**src/rtl/sam_cmd_encoder_if.sv**
```systemverilog
// Stream bundle for the SAM command encoder: command input, write-data input
// and the 32-bit instruction-word output, each with its own valid/ready pair.
interface sam_cmd_encoder_if #(
    parameter int ADDR_W = 14,
    parameter int DATA_W = 16
);
    logic              cmd_valid;
    logic              cmd_ready;
    logic [1:0]        cmd_op;
    logic [ADDR_W-1:0] cmd_addr;
    logic [ADDR_W-1:0] cmd_len;

    logic              wdata_valid;
    logic              wdata_ready;
    logic [DATA_W-1:0] wdata;

    logic [31:0]       out_data;
    logic              out_valid;
    logic              out_ready;
    logic              out_last;

    // Host / command source side.
    modport master (
        output cmd_valid, cmd_op, cmd_addr, cmd_len,
        input  cmd_ready,
        output wdata_valid, wdata,
        input  wdata_ready,
        input  out_data, out_valid, out_last,
        output out_ready
    );

    // Encoder side.
    modport slave (
        input  cmd_valid, cmd_op, cmd_addr, cmd_len,
        output cmd_ready,
        input  wdata_valid, wdata,
        output wdata_ready,
        output out_data, out_valid, out_last,
        input  out_ready
    );
endinterface

```
**src/rtl/sam_cmd_encoder.sv**
```systemverilog
// Host-side SAM instruction encoder: turns WRITE/READ/GO/NOP commands into
// 32-bit instruction words, expanding write bursts one word per datum.
module sam_cmd_encoder #(
    parameter int ADDR_W = 14,
    parameter int DATA_W = 16
) (
    input  logic             clk,
    input  logic             rstn,
    sam_cmd_encoder_if.slave bus,
    output logic             busy
);
    localparam logic [1:0] CMD_WRITE = 2'd0;
    localparam logic [1:0] CMD_READ  = 2'd1;
    localparam logic [1:0] CMD_GO    = 2'd2;

    typedef enum logic [1:0] {IDLE, WRITE, EMIT, DRAIN} state_t;

    state_t            state_q, state_d, cmdState;
    logic              rstDone_q;
    logic [1:0]        op_q, op_d;
    logic [ADDR_W-1:0] addrCur_q, addrCur_d;
    logic [ADDR_W-1:0] len_q, len_d;
    logic [ADDR_W-1:0] cnt_q, cnt_d;
    logic [31:0]       outData_q, outData_d;
    logic              outValid_q, outValid_d;
    logic              outLast_q, outLast_d;

    logic              outFree, cmdHs, lastWrite, loadWrite, loadEmit;
    logic [ADDR_W-1:0] readEnd;
    logic [DATA_W-1:0] wdataIn;

    assign outFree   = !outValid_q || bus.out_ready;
    assign cmdHs     = bus.cmd_valid && bus.cmd_ready;
    assign lastWrite = (cnt_q == len_q);
    assign readEnd   = addrCur_q + len_q;
    assign wdataIn   = bus.wdata;
    assign cmdState  = (bus.cmd_op == CMD_WRITE) ? WRITE : EMIT;

    // rstDone_q keeps cmd_ready low until the first edge after reset release.
    always_ff @(posedge clk or negedge rstn) begin
        if (!rstn) begin
            state_q   <= IDLE;
            rstDone_q <= 1'b0;
        end else begin
            state_q   <= state_d;
            rstDone_q <= 1'b1;
        end
    end

    always_comb begin
        state_d = state_q;
        case (state_q)
            IDLE:    if (cmdHs) state_d = cmdState;
            WRITE:   if (loadWrite && lastWrite) state_d = DRAIN;
            EMIT:    if (loadEmit) state_d = DRAIN;
            DRAIN:   if (outFree) state_d = cmdHs ? cmdState : IDLE;
            default: state_d = IDLE;
        endcase
    end

    // A new command may be taken in DRAIN while its last word is being accepted.
    always_comb begin
        bus.cmd_ready   = 1'b0;
        bus.wdata_ready = 1'b0;
        loadWrite       = 1'b0;
        loadEmit        = 1'b0;
        case (state_q)
            IDLE, DRAIN: bus.cmd_ready = rstDone_q && outFree;
            WRITE: begin
                bus.wdata_ready = outFree;
                loadWrite       = bus.wdata_valid && outFree;
            end
            EMIT:    loadEmit = outFree;
            default: ;
        endcase
    end

    always_comb begin
        op_d       = op_q;
        addrCur_d  = addrCur_q;
        len_d      = len_q;
        cnt_d      = cnt_q;
        outValid_d = outValid_q;
        outLast_d  = outLast_q;
        outData_d  = outData_q;
        if (outValid_q && bus.out_ready) begin
            outValid_d = 1'b0;
            outLast_d  = 1'b0;
        end
        if (cmdHs) begin
            op_d      = bus.cmd_op;
            addrCur_d = bus.cmd_addr;
            len_d     = bus.cmd_len;
            cnt_d     = '0;
        end
        if (loadWrite) begin
            outValid_d = 1'b1;
            outLast_d  = lastWrite;
            outData_d  = {2'b01, addrCur_q, wdataIn};
            addrCur_d  = addrCur_q + ADDR_W'(1);
            cnt_d      = cnt_q + ADDR_W'(1);
        end
        if (loadEmit) begin
            outValid_d = 1'b1;
            outLast_d  = 1'b1;
            case (op_q)
                CMD_READ: outData_d = {2'b10, addrCur_q, 2'b00, readEnd};
                CMD_GO:   outData_d = 32'hC000_0000;
                default:  outData_d = 32'h0000_0000;
            endcase
        end
    end

    always_ff @(posedge clk or negedge rstn) begin
        if (!rstn) begin
            op_q       <= 2'd0;
            addrCur_q  <= '0;
            len_q      <= '0;
            cnt_q      <= '0;
            outValid_q <= 1'b0;
            outLast_q  <= 1'b0;
            outData_q  <= 32'h0;
        end else begin
            op_q       <= op_d;
            addrCur_q  <= addrCur_d;
            len_q      <= len_d;
            cnt_q      <= cnt_d;
            outValid_q <= outValid_d;
            outLast_q  <= outLast_d;
            outData_q  <= outData_d;
        end
    end

    assign bus.out_data  = outData_q;
    assign bus.out_valid = outValid_q;
    assign bus.out_last  = outLast_q;
    assign busy          = (state_q != IDLE) || outValid_q;
endmodule
```
**src/flat_wrapper.sv**
```systemverilog
// flat-port wrapper written by rule: the top's interface ports become plain ports
module sam_cmd_encoder_flat 
#(
    parameter int ADDR_W = 14,
    parameter int DATA_W = 16
)
  (clk, rstn, busy, bus_cmd_valid, bus_cmd_op, bus_cmd_addr, bus_cmd_len, bus_cmd_ready, bus_wdata_valid, bus_wdata, bus_wdata_ready, bus_out_data, bus_out_valid, bus_out_last, bus_out_ready);
  sam_cmd_encoder_if #(.ADDR_W(ADDR_W), .DATA_W(DATA_W)) bus_i ();
  input  logic clk;
  input  logic rstn;
  output logic busy;
  input wire logic [$bits(bus_i.cmd_valid)-1:0] bus_cmd_valid;
  input wire logic [$bits(bus_i.cmd_op)-1:0] bus_cmd_op;
  input wire logic [$bits(bus_i.cmd_addr)-1:0] bus_cmd_addr;
  input wire logic [$bits(bus_i.cmd_len)-1:0] bus_cmd_len;
  output wire logic [$bits(bus_i.cmd_ready)-1:0] bus_cmd_ready;
  input wire logic [$bits(bus_i.wdata_valid)-1:0] bus_wdata_valid;
  input wire logic [$bits(bus_i.wdata)-1:0] bus_wdata;
  output wire logic [$bits(bus_i.wdata_ready)-1:0] bus_wdata_ready;
  output wire logic [$bits(bus_i.out_data)-1:0] bus_out_data;
  output wire logic [$bits(bus_i.out_valid)-1:0] bus_out_valid;
  output wire logic [$bits(bus_i.out_last)-1:0] bus_out_last;
  input wire logic [$bits(bus_i.out_ready)-1:0] bus_out_ready;
  assign bus_i.cmd_valid = bus_cmd_valid;
  assign bus_i.cmd_op = bus_cmd_op;
  assign bus_i.cmd_addr = bus_cmd_addr;
  assign bus_i.cmd_len = bus_cmd_len;
  assign bus_cmd_ready = bus_i.cmd_ready;
  assign bus_i.wdata_valid = bus_wdata_valid;
  assign bus_i.wdata = bus_wdata;
  assign bus_wdata_ready = bus_i.wdata_ready;
  assign bus_out_data = bus_i.out_data;
  assign bus_out_valid = bus_i.out_valid;
  assign bus_out_last = bus_i.out_last;
  assign bus_i.out_ready = bus_out_ready;
  sam_cmd_encoder #(.ADDR_W(ADDR_W), .DATA_W(DATA_W)) u_core (.clk(clk), .rstn(rstn), .bus(bus_i), .busy(busy));
endmodule
```
**config.mk**
```make
export PLATFORM = ihp-sg13g2
export DESIGN_NAME = sam_cmd_encoder_flat
export DESIGN_NICKNAME = d
export VERILOG_FILES = /design/src/rtl/sam_cmd_encoder_if.sv /design/src/rtl/sam_cmd_encoder.sv /design/src/flat_wrapper.sv
export SDC_FILE = /design/constraint.sdc
export NUM_CORES = 1
export LEC_CHECK = 0
export BUFFER_PORTS_ARGS = -buffer_cell sg13g2_buf_2
export CAP_MARGIN = 20
export CORE_MARGIN = 20
export CORE_UTILIZATION = 57
export DETAILED_ROUTE_END_ITERATION = 10
export MAX_ROUTING_LAYER = Metal4
export PLACE_DENSITY = 0.85
export SLEW_MARGIN = 10
export SYNTH_ARGS = -nofsm -noshare
export SYNTH_HDL_FRONTEND = slang
export SYNTH_SLANG_ARGS = --single-unit
```
**constraint.sdc**
```tcl
create_clock -name clk -period 1.9 [get_ports clk]
set_input_delay 0.095 -clock clk [delete_from_list [all_inputs] [get_ports clk]]
set_output_delay 0.095 -clock clk [all_outputs]
set_load 0.02 [all_outputs]
```
* After elaboration in Yosys (flattened, before gate mapping)
Cells that the tools add are included.
W data, S select, Z words.
** Storage, ports and cells
- Flip-flop bits (word level) :: 81
- Input bits :: 51
- Output and inout bits :: 37
- Logic and storage cells :: 61
** Cells by class
- Add/subtract/negate cells :: 3
- Eq/ne operators :: 10
- Muxes and demuxes :: 23
- Reductions and logical operators :: 16
** Operators by type and width (number)
- $mux W32 :: 2
- $pmux W32 S2 :: 1
- $mux W14 :: 4
- $add A14 B1 Y14 const B :: 2
- $add A14 B14 Y14 :: 1
- $eq A14 B14 Y1 :: 1
- $mux W2 :: 6
- $mux W1 :: 9
- $ne A2 B1 Y1 const B :: 4
- $pmux W2 S4 :: 1
- $eq A2 B2 Y1 const B :: 3
- $reduce_bool A2 Y1 :: 3
- $logic_and A1 B1 Y1 :: 5
- $eq A2 B1 Y1 const B :: 2
- $logic_not A2 Y1 :: 2
- $reduce_and A4 Y1 :: 1
- $reduce_bool A3 Y1 :: 1
- $logic_or A1 B1 Y1 :: 2
- $reduce_or A2 Y1 :: 1
- $logic_not A1 Y1 :: 1

* Longest topological paths before layout
Gate-level depths: netlist of the first run.
- Depth after elaboration :: 8
- Gate-level depth with buffers :: 11
- Depth with buffers taken out :: 9

* Worst setup path after synthesis of the first run
Ideal clock, no wire load.
- Kind :: flip-flop to flip-flop
- From :: reg u_core.outValid_q, in the netlist u_core.bus.out_valid
- To :: reg u_core.addrCur_q[7]
- Library setup time :: 138 ps
- Data arrival time :: 1514 ps
- Data required time :: 1762 ps
- Setup slack :: 247 ps
- Stages on the path, launching flop included :: 10
- Path buffers :: 2
- Period minus slack after synthesis :: 1653 ps
- Cell sequence :: dfrbpq_1 -> nand2b_1 -> buf_1 -> nand2_1 -> nor3_1 -> nand2_1 -> nand2_1 -> buf_1 -> o21ai_1 -> a221oi_1
** On the way
- Word-level cells in the longest chain between the ends :: 6
- Elaborated cells on any way between the ends :: 9
** Ends and longest elaborated chain
- start: declaration :: line sam_cmd_encoder.sv:25 : logic outValid_q, outValid_d;
- start signal: assignment :: line sam_cmd_encoder.sv:128 : outValid_q <= outValid_d;
- $logic_not A1 Y1 :: line sam_cmd_encoder.sv:32 : assign outFree = !outValid_q || bus.out_ready;
- $logic_or A1 B1 Y1 :: line sam_cmd_encoder.sv:32
- $logic_and A1 B1 Y1 :: line sam_cmd_encoder.sv:68 : IDLE, DRAIN: bus.cmd_ready = rstDone_q && outFree;
- $mux W1 :: line sam_cmd_encoder.sv:67 : case (state_q)
- net bus_cmd_ready :: line flat_wrapper.sv:16 : output wire logic [$bits(bus_i.cmd_ready)-1:0] bus_cmd_ready;
- $logic_and A1 B1 Y1 :: line sam_cmd_encoder.sv:33 : assign cmdHs = bus.cmd_valid && bus.cmd_ready;
- $reduce_bool A2 Y1 (no source line)
- end signal: assignment :: line sam_cmd_encoder.sv:125 : addrCur_q <= addrCur_d;
- end: declaration :: line sam_cmd_encoder.sv:21 : logic [ADDR_W-1:0] addrCur_q, addrCur_d;
The timed path passes the listed nets, and every way through them passes these cells.
A chain may end at the register's enable or synchronous reset.

* Worst setup path after layout of the first run
- From :: reg u_core.len_q[0]
- To :: reg u_core.outData_q[13], in the netlist u_core.bus.out_data[13]
** On the way
- Word-level cells in the longest chain between the ends :: 3
** Ends and longest elaborated chain
- start: declaration :: line sam_cmd_encoder.sv:22 : logic [ADDR_W-1:0] len_q, len_d;
- start signal: assignment :: line sam_cmd_encoder.sv:126 : len_q <= len_d;
- $add A14 B14 Y14 :: line sam_cmd_encoder.sv:35 : assign readEnd = addrCur_q + len_q;
- $pmux W32 S2 :: line sam_cmd_encoder.sv:106 : case (op_q)
- $mux W32 :: line sam_cmd_encoder.sv:103 : if (loadEmit) begin
- end signal: assignment :: line sam_cmd_encoder.sv:130 : outData_q <= outData_d;
- end: declaration :: line sam_cmd_encoder.sv:24 : logic [31:0] outData_q, outData_d;
Every way passes these cells.

==> flow_summary.yaml, run 1 <==
status:
  status: "finished, violations left"
  violations: "max-fanout violations"
timing:
  fanout_violations: 1
  setup_violations: 0
  fin_skew_ns: 0.00412
  hold_viol_final: 0
  final.min_clock_period_ns: 1.79
  rsz0062_at_grt: "no"
  fin_tns_setup_ns: 0
  tightest_slew_ns: 0.462
  period_share_pct: 94.0
  maxSlewViolCount: 0
  slew_headroom_pct: 81.6
  timing.fmax_mhz: 560
  whs_ns: 0.0269
clocking:
  cts_buffers: 17
  cts_buffer_depth: 2
  cts_sinks: 81
  clock_latency_ns: 0.34
  cts_tree: "done"
  h-tree-depth: 4
  clk_pin_slew_ns: 0.03
  cts_resized: 0
  cts_root_buf: "buf_4"
detailed_routing:
  wl_per_cell_um: 26.4
  antenna_left: 0
  first_pass_iters: 5
  wl_um: 18900
  post-route-drc-count: 0
  vias_per_cell: 6.24
  drtIter0Drc: 264
  vias: 4452
  wl_metal3_um: 8130
  wl_metal4_um: 1130
  wl_metal2_um: 9600
pwr:
  p_total_uw: 5200
  leakage_uw: 0.327
  vdd_ir_drop_max_v: 0.00868
  p_per_area_nw_per_um2: 508
placed_design:
  placement.io_buffers: 87
  postPlaceCellArea_um2: 9100
  dp_hpwl_um: 14300
  gp_congestion: 0.675
global_route:
  grt_pass1_vias: 4418
  grt_util_metal3_pct: 14.6
  grt_pass1_wl_um: 29000
  globalRouteOverflowTotal: 0
  grt-busiest-layer: "Metal2"
  track_usage_pct: 13.5
  use_metal2_pct: 25.0
  antenna_found_initial: 0
  grt_start_max_net_pins: 17
  metal4_usage_pct: 0.487
floorplan:
  fp.dieW_um: 162
  coreArea_um2: 14200
  boundaryPins: 88
  tap-cell-count: 0
  die_area_um2: 26200
  die_h_um: 162
  row_count: 31
  initial_core_util_pct: 59.5
cells_and_area:
  final_common_cell: "buf_2"
  stdcell_area_um2: 10200
  fillers: 621
  final_layout_size_suffix_gt1_share_pct: 15.4
  nNetsFinal: 751
  n_antenna_cell: 0
  layout_common_cells: "buf_2 (88), dfrbpq_1 (81), nand2_1 (79)"
  syn_to_final_growth_pct: 21.1
yosys:
  yosysUniqueCellTypes: 29
  synth_mux_area_share_pct: 2.62
  ys.flop_type: "dfrbpq_1"
  synth.avg_cell_area_um2: 15.3
  syn-num-nets: 604
  synth_area_um2: 8460
  yosysWarnings: 1
  ys_ff_latch: 81
  synth-xor-area-share_pct: 7.03
  synth_comb_area_leader: "simple AND/OR/NAND/NOR gates"
  yosys.area_share.simple_pct: 18.0
  ys_seq_area_share_pct: 46.9
  synth-compound-area-share_pct: 16.4
  synth_cells: 553
critical_path:
  startpoint_type: "flip-flop"
  cp_data_arrival_time_ns: 1.99
  required_ns: 2.10
  worstSetupPathType: "reg -> reg"
  worst_setup_path_end_kind: "flip-flop"
  critPathMaxFanout: 6
min_path:
  worst_hold_path_type: "in -> reg"
job:
  maxCapViolations: 0
## metrics by stage
step                      worst slack, ns  utilization [%]  instances
final                               0.114             72.0        713
after CTS                           0.105             71.9        711
after global routing               0.0251             72.0        713
after floorplan                     0.247                -        553
after global placement              0.218             63.9        639
after detailed placement            0.114             63.9        639
## layout make-up
class | instances | area, um^2 | area share, %
Tie cell | 1 | 7.26 | 0.0708
Inverter | 40 | 218 | 2.12
Clock inverter | 15 | 81.6 | 0.797
Multi-Input combinational cell | 379 | 3730 | 36.4
Clock buffer | 17 | 392 | 3.82
Timing Repair Buffer | 180 | 1850 | 18.1
Sequential cell | 81 | 3970 | 38.7
## cells in the mapped netlist (5+ instances only)
cell type  instances  share of area (%)
a21oi_1           40                4.3
a221oi_1          15                2.6
a22oi_1           19                2.4
and2_1            17                1.8
buf_1             36                3.1
buf_2              6               0.64
buf_8              9                2.5
dfrbpq_1          81                 47
inv_1             40                2.6
mux2_1            10                2.1
nand2_1           79                6.8
nand2b_1           9               0.96
nand3_1           15                1.6
nand4_1            6               0.77
nor2_1            37                3.2
nor2b_1            5               0.54
nor3_1             8               0.86
o21ai_1           62                6.6
xnor2_1           24                4.1
xor2_1            17                2.9
## final timing paths
path	endpoint	slack [ns]	cells after the start	from
hold reg to reg	u_core.bus.out_data[27]	0.29	2	u_core.bus.out_data[27]
setup reg to reg	u_core.bus.out_data[13]	0.11	9	u_core.len_q[0]
setup / recovery	u_core.bus.out_data[13]	0.11	9	u_core.len_q[0]
min in group asynchronous	u_core.cnt_q[10]	0.14	2	rstn
hold / removal	u_core.bus.out_last	0.03	4	bus_out_ready
max in group asynchronous	u_core.op_q[1]	1.22	4	rstn
## registers in the layout, indices dropped and copies added (netlist names)
name                  count
u_core.bus.out_data      32
u_core.addrCur_q         14
u_core.cnt_q             14
u_core.len_q             14
u_core.op_q               2
u_core.state_q            2
u_core.bus.out_last       1
u_core.bus.out_valid      1
u_core.rstDone_q          1
## power by group
group / switching (uW) / internal [uW] / total (uW)
sequential: 219 / 2650 / 2870
clock: 471 / 659 / 1130
combinational: 674 / 532 / 1210
## routing by layer
metal   share of wire, %  vias up
Metal1                 -     2221
Metal2                51     2056
Metal3                43      175
Metal4               6.0        0
Metal5                 0        -
## kinds of logic (layout without fill, tap and decap cells)
| group | after synthesis | count (layout) |
|---|---|---|
| compound gates | 139 | 139 |
| xor+xnor | 41 | 41 |
| simple gates | 187 | 187 |
| mux | 12 | 12 |
| other cells | 1 | 1 |
| buf+inv | 92 | 252 |
| flops | 81 | 81 |
## critical path: stages (launching register included)
cell and delay (ns):
dfrbpq_1 0.26, nand3_1 0.14, a221oi_1 0.26, a21oi_1 0.09, o21ai_1 0.15, o21ai_1 0.14, a221oi_1 0.24, a21oi_2 0.10
mux2_2 0.17, nand4_1 0.10
## timing repair
item,in CTS,in global routing
setup buffers,0,1
setup endpoints to repair,0,1
hold endpoints to repair,40,1
hold buffers,40,1
(Power assumes the default switching activity.)
==> inputs of run 2 (changes only) <==
- SETUP_SLACK_MARGIN: unset -> 0.15
==> flow_summary.yaml, run 2 (same netlist as run 1, synthesis figures left out) <==
floorplan:
  die_area_um2: 26200
  tap-cell-count: 0
  initial_core_util_pct: 59.5
  die_h_um: 162
  fp.dieW_um: 162
  coreArea_um2: 14200
  boundaryPins: 88
  row_count: 31
critical_path:
  startpoint: "u_core.len_q[0]"
  worstSetupPathType: "reg -> reg"
  cpMostUsedCell: "a221oi_1"
  critPathMaxFanout: 5
  startpoint_type: "flip-flop"
  crit_chain: "nand3_1 -> a221oi_1 -> a21oi_1 -> o21ai_1 -> o21ai_1 -> a221oi_1 -> a21oi_2 -> a221oi_1 -> nand4_1"
  worst_setup_path_end_kind: "flip-flop"
  required_ns: 2.11
  cp_data_arrival_time_ns: 1.89
  cp_slowest_cell: "a221oi_1"
  critical_path.max_stage_delay_ns: 0.24
  r2r_start: "u_core.len_q[0]"
global_route:
  track_usage_pct: 13.5
  antenna_found_initial: 0
  grt_pass1_vias: 4420
  grt_start_max_net_pins: 17
  grt_pass1_wl_um: 29000
  globalRouteOverflowTotal: 0
cells_and_area:
  syn_to_final_growth_pct: 21.7
  layout_common_cells: "buf_2 (88), nand2_1 (78), dfrbpq_1 (77)"
  fillers: 618
  largest_register_ffs: 32
  final_layout_size_suffix_gt1_share_pct: 16.2
  final_common_cell: "buf_2"
  n_antenna_cell: 0
  nNetsFinal: 756
  final_util_pct: 72.4
clocking:
  clk_pin_slew_ns: 0.03
  clock_latency_ns: 0.34
  cts_sinks: 81
  h-tree-depth: 4
  cts_tree: "done"
  cts_buffers: 17
  cts_root_buf: "buf_4"
  cts_buffer_depth: 2
detailed_routing:
  post-route-drc-count: 0
  first_pass_iters: 5
  antenna_left: 0
  wl_um: 19000
  vias_per_cell: 6.27
  drtIter0Drc: 353
  wl_per_cell_um: 26.5
  vias: 4505
status:
  violations: "max-fanout violations"
  status: "finished, violations left"
timing:
  fanout_violations: 1
  fin_skew_ns: 0.00428
  fin_tns_setup_ns: 0
  hold_viol_final: 0
  setup_violations: 0
  maxSlewViolCount: 0
  layout_setup_ws_ns: 0.218
  whs_ns: 0.0279
  tightest_slew_ns: 0.463
  final.min_clock_period_ns: 1.68
  timing.fmax_mhz: 594
  slew_headroom_pct: 81.6
  period_share_pct: 88.5
  rsz0062_at_grt: "yes"
placed_design:
  gp_congestion: 0.675
  place_ws_ns: 0.114
  placement.io_buffers: 87
  dp_hpwl_um: 14300
pwr:
  p_per_area_nw_per_um2: 507
  vdd_ir_drop_max_v: 0.00864
  leakage_uw: 0.325
job:
  maxCapViolations: 0
min_path:
  worst_hold_path_type: "in -> reg"
  min_from: "bus_out_ready"
[run 2: changes by cell type in the layout (fill, tap and decap cells not counted)]
cell	before	now
dfrbpq_1	81	77
nand2_1	79	78
nor2_1	37	36
nand2_2	0	1
buf_1	50	55
dfrbpq_2	0	4
nor2_2	0	1
[run 2: repair_timing]
item                       in CTS  in global routing
setup buffers                   1                  5
setup endpoints to repair       1                  7
gates resized for setup         0                  6
hold endpoints to repair       40                  1
pin swaps                       2                 10
hold buffers                   40                  1
[run 2: area by class of cell]
class                           instances  area, um^2  share of cell area, %
Clock inverter                         15        81.6                  0.793
Clock buffer                           17         392                   3.80
Multi-Input combinational cell        379        3740                   36.3
Sequential cell                        81        3980                   38.6
Inverter                               40         218                   2.11
Timing Repair Buffer                  185        1890                   18.4
Tie cell                                1        7.26                 0.0705
[run 2: path summary, 6_finish.rpt]
path	slack, ns	to	depth (start not counted)
worst max-delay path	0.22	u_core.bus.out_data[13]	9
worst min-delay path	0.03	u_core.bus.out_last	4
worst max register to register	0.22	u_core.bus.out_data[13]	9
worst min register to register	0.29	u_core.bus.out_data[27]	2
max in group asynchronous	1.23	u_core.op_q[1]	4
min in group asynchronous	0.14	u_core.cnt_q[12]	2
[run 2: routing by layer]
| layer | vias up | track usage (%) | routed length (um) |
|---|---|---|---|
| Metal2 | 2070 | 25.0 | 9550 |
| Metal1 | 2232 | - | - |
| Metal5 | - | - | 0 |
| Metal3 | 203 | 14.6 | 8140 |
| Metal4 | 0 | 0.487 | 1320 |
[run 2: critical path: cells and delay by family, from the launching register on]
kind            cells  cell delay (ns)
flops               1             0.21
compound gates      7             1.10
simple gates        2             0.23
[run 2: per-stage QoR]
stage / std cells / total power [uW] / cell area, um^2
floorplan: 553 / 3700 / 8460
global placement: 639 / 3940 / 9100
detailed placement: 639 / 4000 / 9100
CTS: 712 / 5190 / 10200
global route: 718 / 5430 / 10300
finish: 718 / 5220 / 10300
[run 2: report_power, final]
part           internal, uW  total (uW)  switching [uW]
clock network           659        1130             471
registers              2650        2870             218
logic                   538        1220             682
==> inputs of run 3 (changes only) <==
==> constraint.sdc (replaced) <==
create_clock -name clk -period 1.9 [get_ports clk]
set_input_delay 0.285 -clock clk [delete_from_list [all_inputs] [get_ports clk]]
set_output_delay 0.285 -clock clk [all_outputs]
set_load 0.02 [all_outputs]
==> flow_summary.yaml, run 3 (same netlist as run 1, synthesis figures left out) <==
status:
  status: "finished, violations left"
  violations: "max-fanout violations"
detailed_routing:
  wl_um: 18200
  vias: 4342
  vias_per_cell: 6.34
  first_pass_iters: 4
  wl_per_cell_um: 26.6
  antenna_left: 0
  post-route-drc-count: 0
  drtIter0Drc: 292
global_route:
  grt_pass1_vias: 4245
  track_usage_pct: 12.9
  globalRouteOverflowTotal: 0
  grt_pass1_wl_um: 27900
  grt_start_max_net_pins: 17
  antenna_found_initial: 0
critical_path:
  startpoint: "u_core.addrCur_q[1]"
  required_ns: 2.11
  critPathMaxFanout: 7
  cp_slowest_cell: "a221oi_1"
  path_buf_inv: 1
  path_delay_family: "compound AO/OA/AOI/OAI gates"
  cp_data_arrival_time_ns: 1.91
  crit_chain: "buf_2 -> a21oi_2 -> a221oi_1 -> a221oi_1 -> o21ai_1 -> a221oi_1 -> nor3_2 -> o21ai_1 -> mux2_1 -> nor3_1"
  cpMostUsedCell: "a221oi_1"
  r2r_start: "u_core.addrCur_q[1]"
  worstSetupPathType: "reg -> reg"
  critical_path.max_stage_delay_ns: 0.26
  worst_setup_path_end_kind: "flip-flop"
  startpoint_type: "flip-flop"
min_path:
  min_from: "bus_cmd_len[11]"
  worst_hold_path_type: "in -> reg"
floorplan:
  boundaryPins: 88
  die_h_um: 162
  coreArea_um2: 14200
  row_count: 31
  initial_core_util_pct: 59.5
  tap-cell-count: 0
  die_area_um2: 26200
  fp.dieW_um: 162
pwr:
  p_total_uw: 5200
  p_sw_share_pct: 26.4
  p_int_uw: 3830
  pwr-share-seq_pct: 55.0
  comb_power_share_pct: 23.1
  vdd_ir_drop_max_v: 0.0125
  p_switching_uw: 1370
  p_per_area_nw_per_um2: 535
  leakage_uw: 0.342
  power_frac_clock_pct: 21.9
timing:
  maxSlewViolCount: 0
  fanout_violations: 1
  whs_ns: 0.103
  rsz0062_at_grt: "yes"
  tightest_slew_ns: 0.379
  setup_violations: 0
  final.min_clock_period_ns: 1.70
  slew_headroom_pct: 84.9
  fin_tns_setup_ns: 0
  hold_viol_final: 0
  fin_skew_ns: 0.00840
  period_share_pct: 89.4
  timing.fmax_mhz: 588
cells_and_area:
  stdcell_count: 685
  multi_input_area_um2: 3750
  stdcell_area_um2: 9710
  n_antenna_cell: 0
  nNetsFinal: 723
  syn_to_final_growth_pct: 14.7
  final_layout_size_suffix_gt1_share_pct: 18.1
  regArea_um2: 3980
  final_common_cell: "buf_2"
  layout_common_cells: "buf_2 (93), nand2_1 (79), dfrbpq_1 (76)"
  largest_register_ffs: 32
  fillers: 691
placed_design:
  dp.cells: 640
  postPlaceCellArea_um2: 9100
  gp_congestion: 0.674
  placement.io_buffers: 87
  dp_hpwl_um: 14100
clocking:
  cts_buffer_depth: 2
  clk_pin_slew_ns: 0.04
  clock_latency_ns: 0.34
  hold_buffers: 0
  cts_root_buf: "buf_4"
  cts_tree: "done"
  h-tree-depth: 4
  cts_buffers: 17
  cts_sinks: 81
job:
  maxCapViolations: 0
[run 3: path summary, 6_finish.rpt]
check | cells past startpoint | slack [ns] | endpoint
max | 10 | 0.20 | u_core.bus.out_data[7]
min | 3 | 0.10 | u_core.len_q[11]
max reg2reg | 10 | 0.20 | u_core.bus.out_data[7]
min reg2reg | 2 | 0.30 | u_core.bus.out_data[25]
max in group asynchronous | 3 | 1.18 | u_core.len_q[11]
min in group asynchronous | 2 | 0.33 | u_core.len_q[7]
[run 3: per-stage QoR]
stage          util [%]  setup WS (ns)
3_3_place_gp       64.0          0.235
3_5_place_dp       64.0          0.157
4_1_cts            67.3          0.152
2_1_floorplan         -          0.180
6_report           68.2          0.201
5_1_grt            68.2         0.0288
[run 3: power groups by stage]
stage	sequential (uW)	clock [uW]	combinational, uW
4_1_cts	2850	1150	1140
2_1_floorplan	2840	0	864
5_1_grt	2880	1220	1310
3_3_place_gp	2850	0	1090
6_report	2860	1140	1200
3_5_place_dp	2870	0	1130
[run 3: cell type report]
type	instances	area share (%)
Multi-Input combinational cell	379	38.6
Inverter	40	2.24
Clock buffer	17	4.04
Clock inverter	15	0.841
Sequential cell	81	41.0
Tie cell	1	0.0748
Timing Repair Buffer	152	13.2
[run 3: timing repair]
item                       in CTS  in global routing
setup endpoints to repair       1                  7
pin swaps                       1                 11
gates resized for setup         0                 11
setup buffers                   0                 13
[run 3: tightest hold or removal path, cell delays in order]
cell and delay, ns:
buf_2 0.06, nand2_1 0.03, o21ai_1 0.04
[run 3: layer usage]
layer / vias up / GRT usage (%) / wire length (um)
Metal1: 2165 / - / -
Metal2: 1999 / 24.0 / 9350
Metal3: 178 / 14.2 / 7950
Metal4: 0 / 0.244 / 938
Metal5: - / - / 0
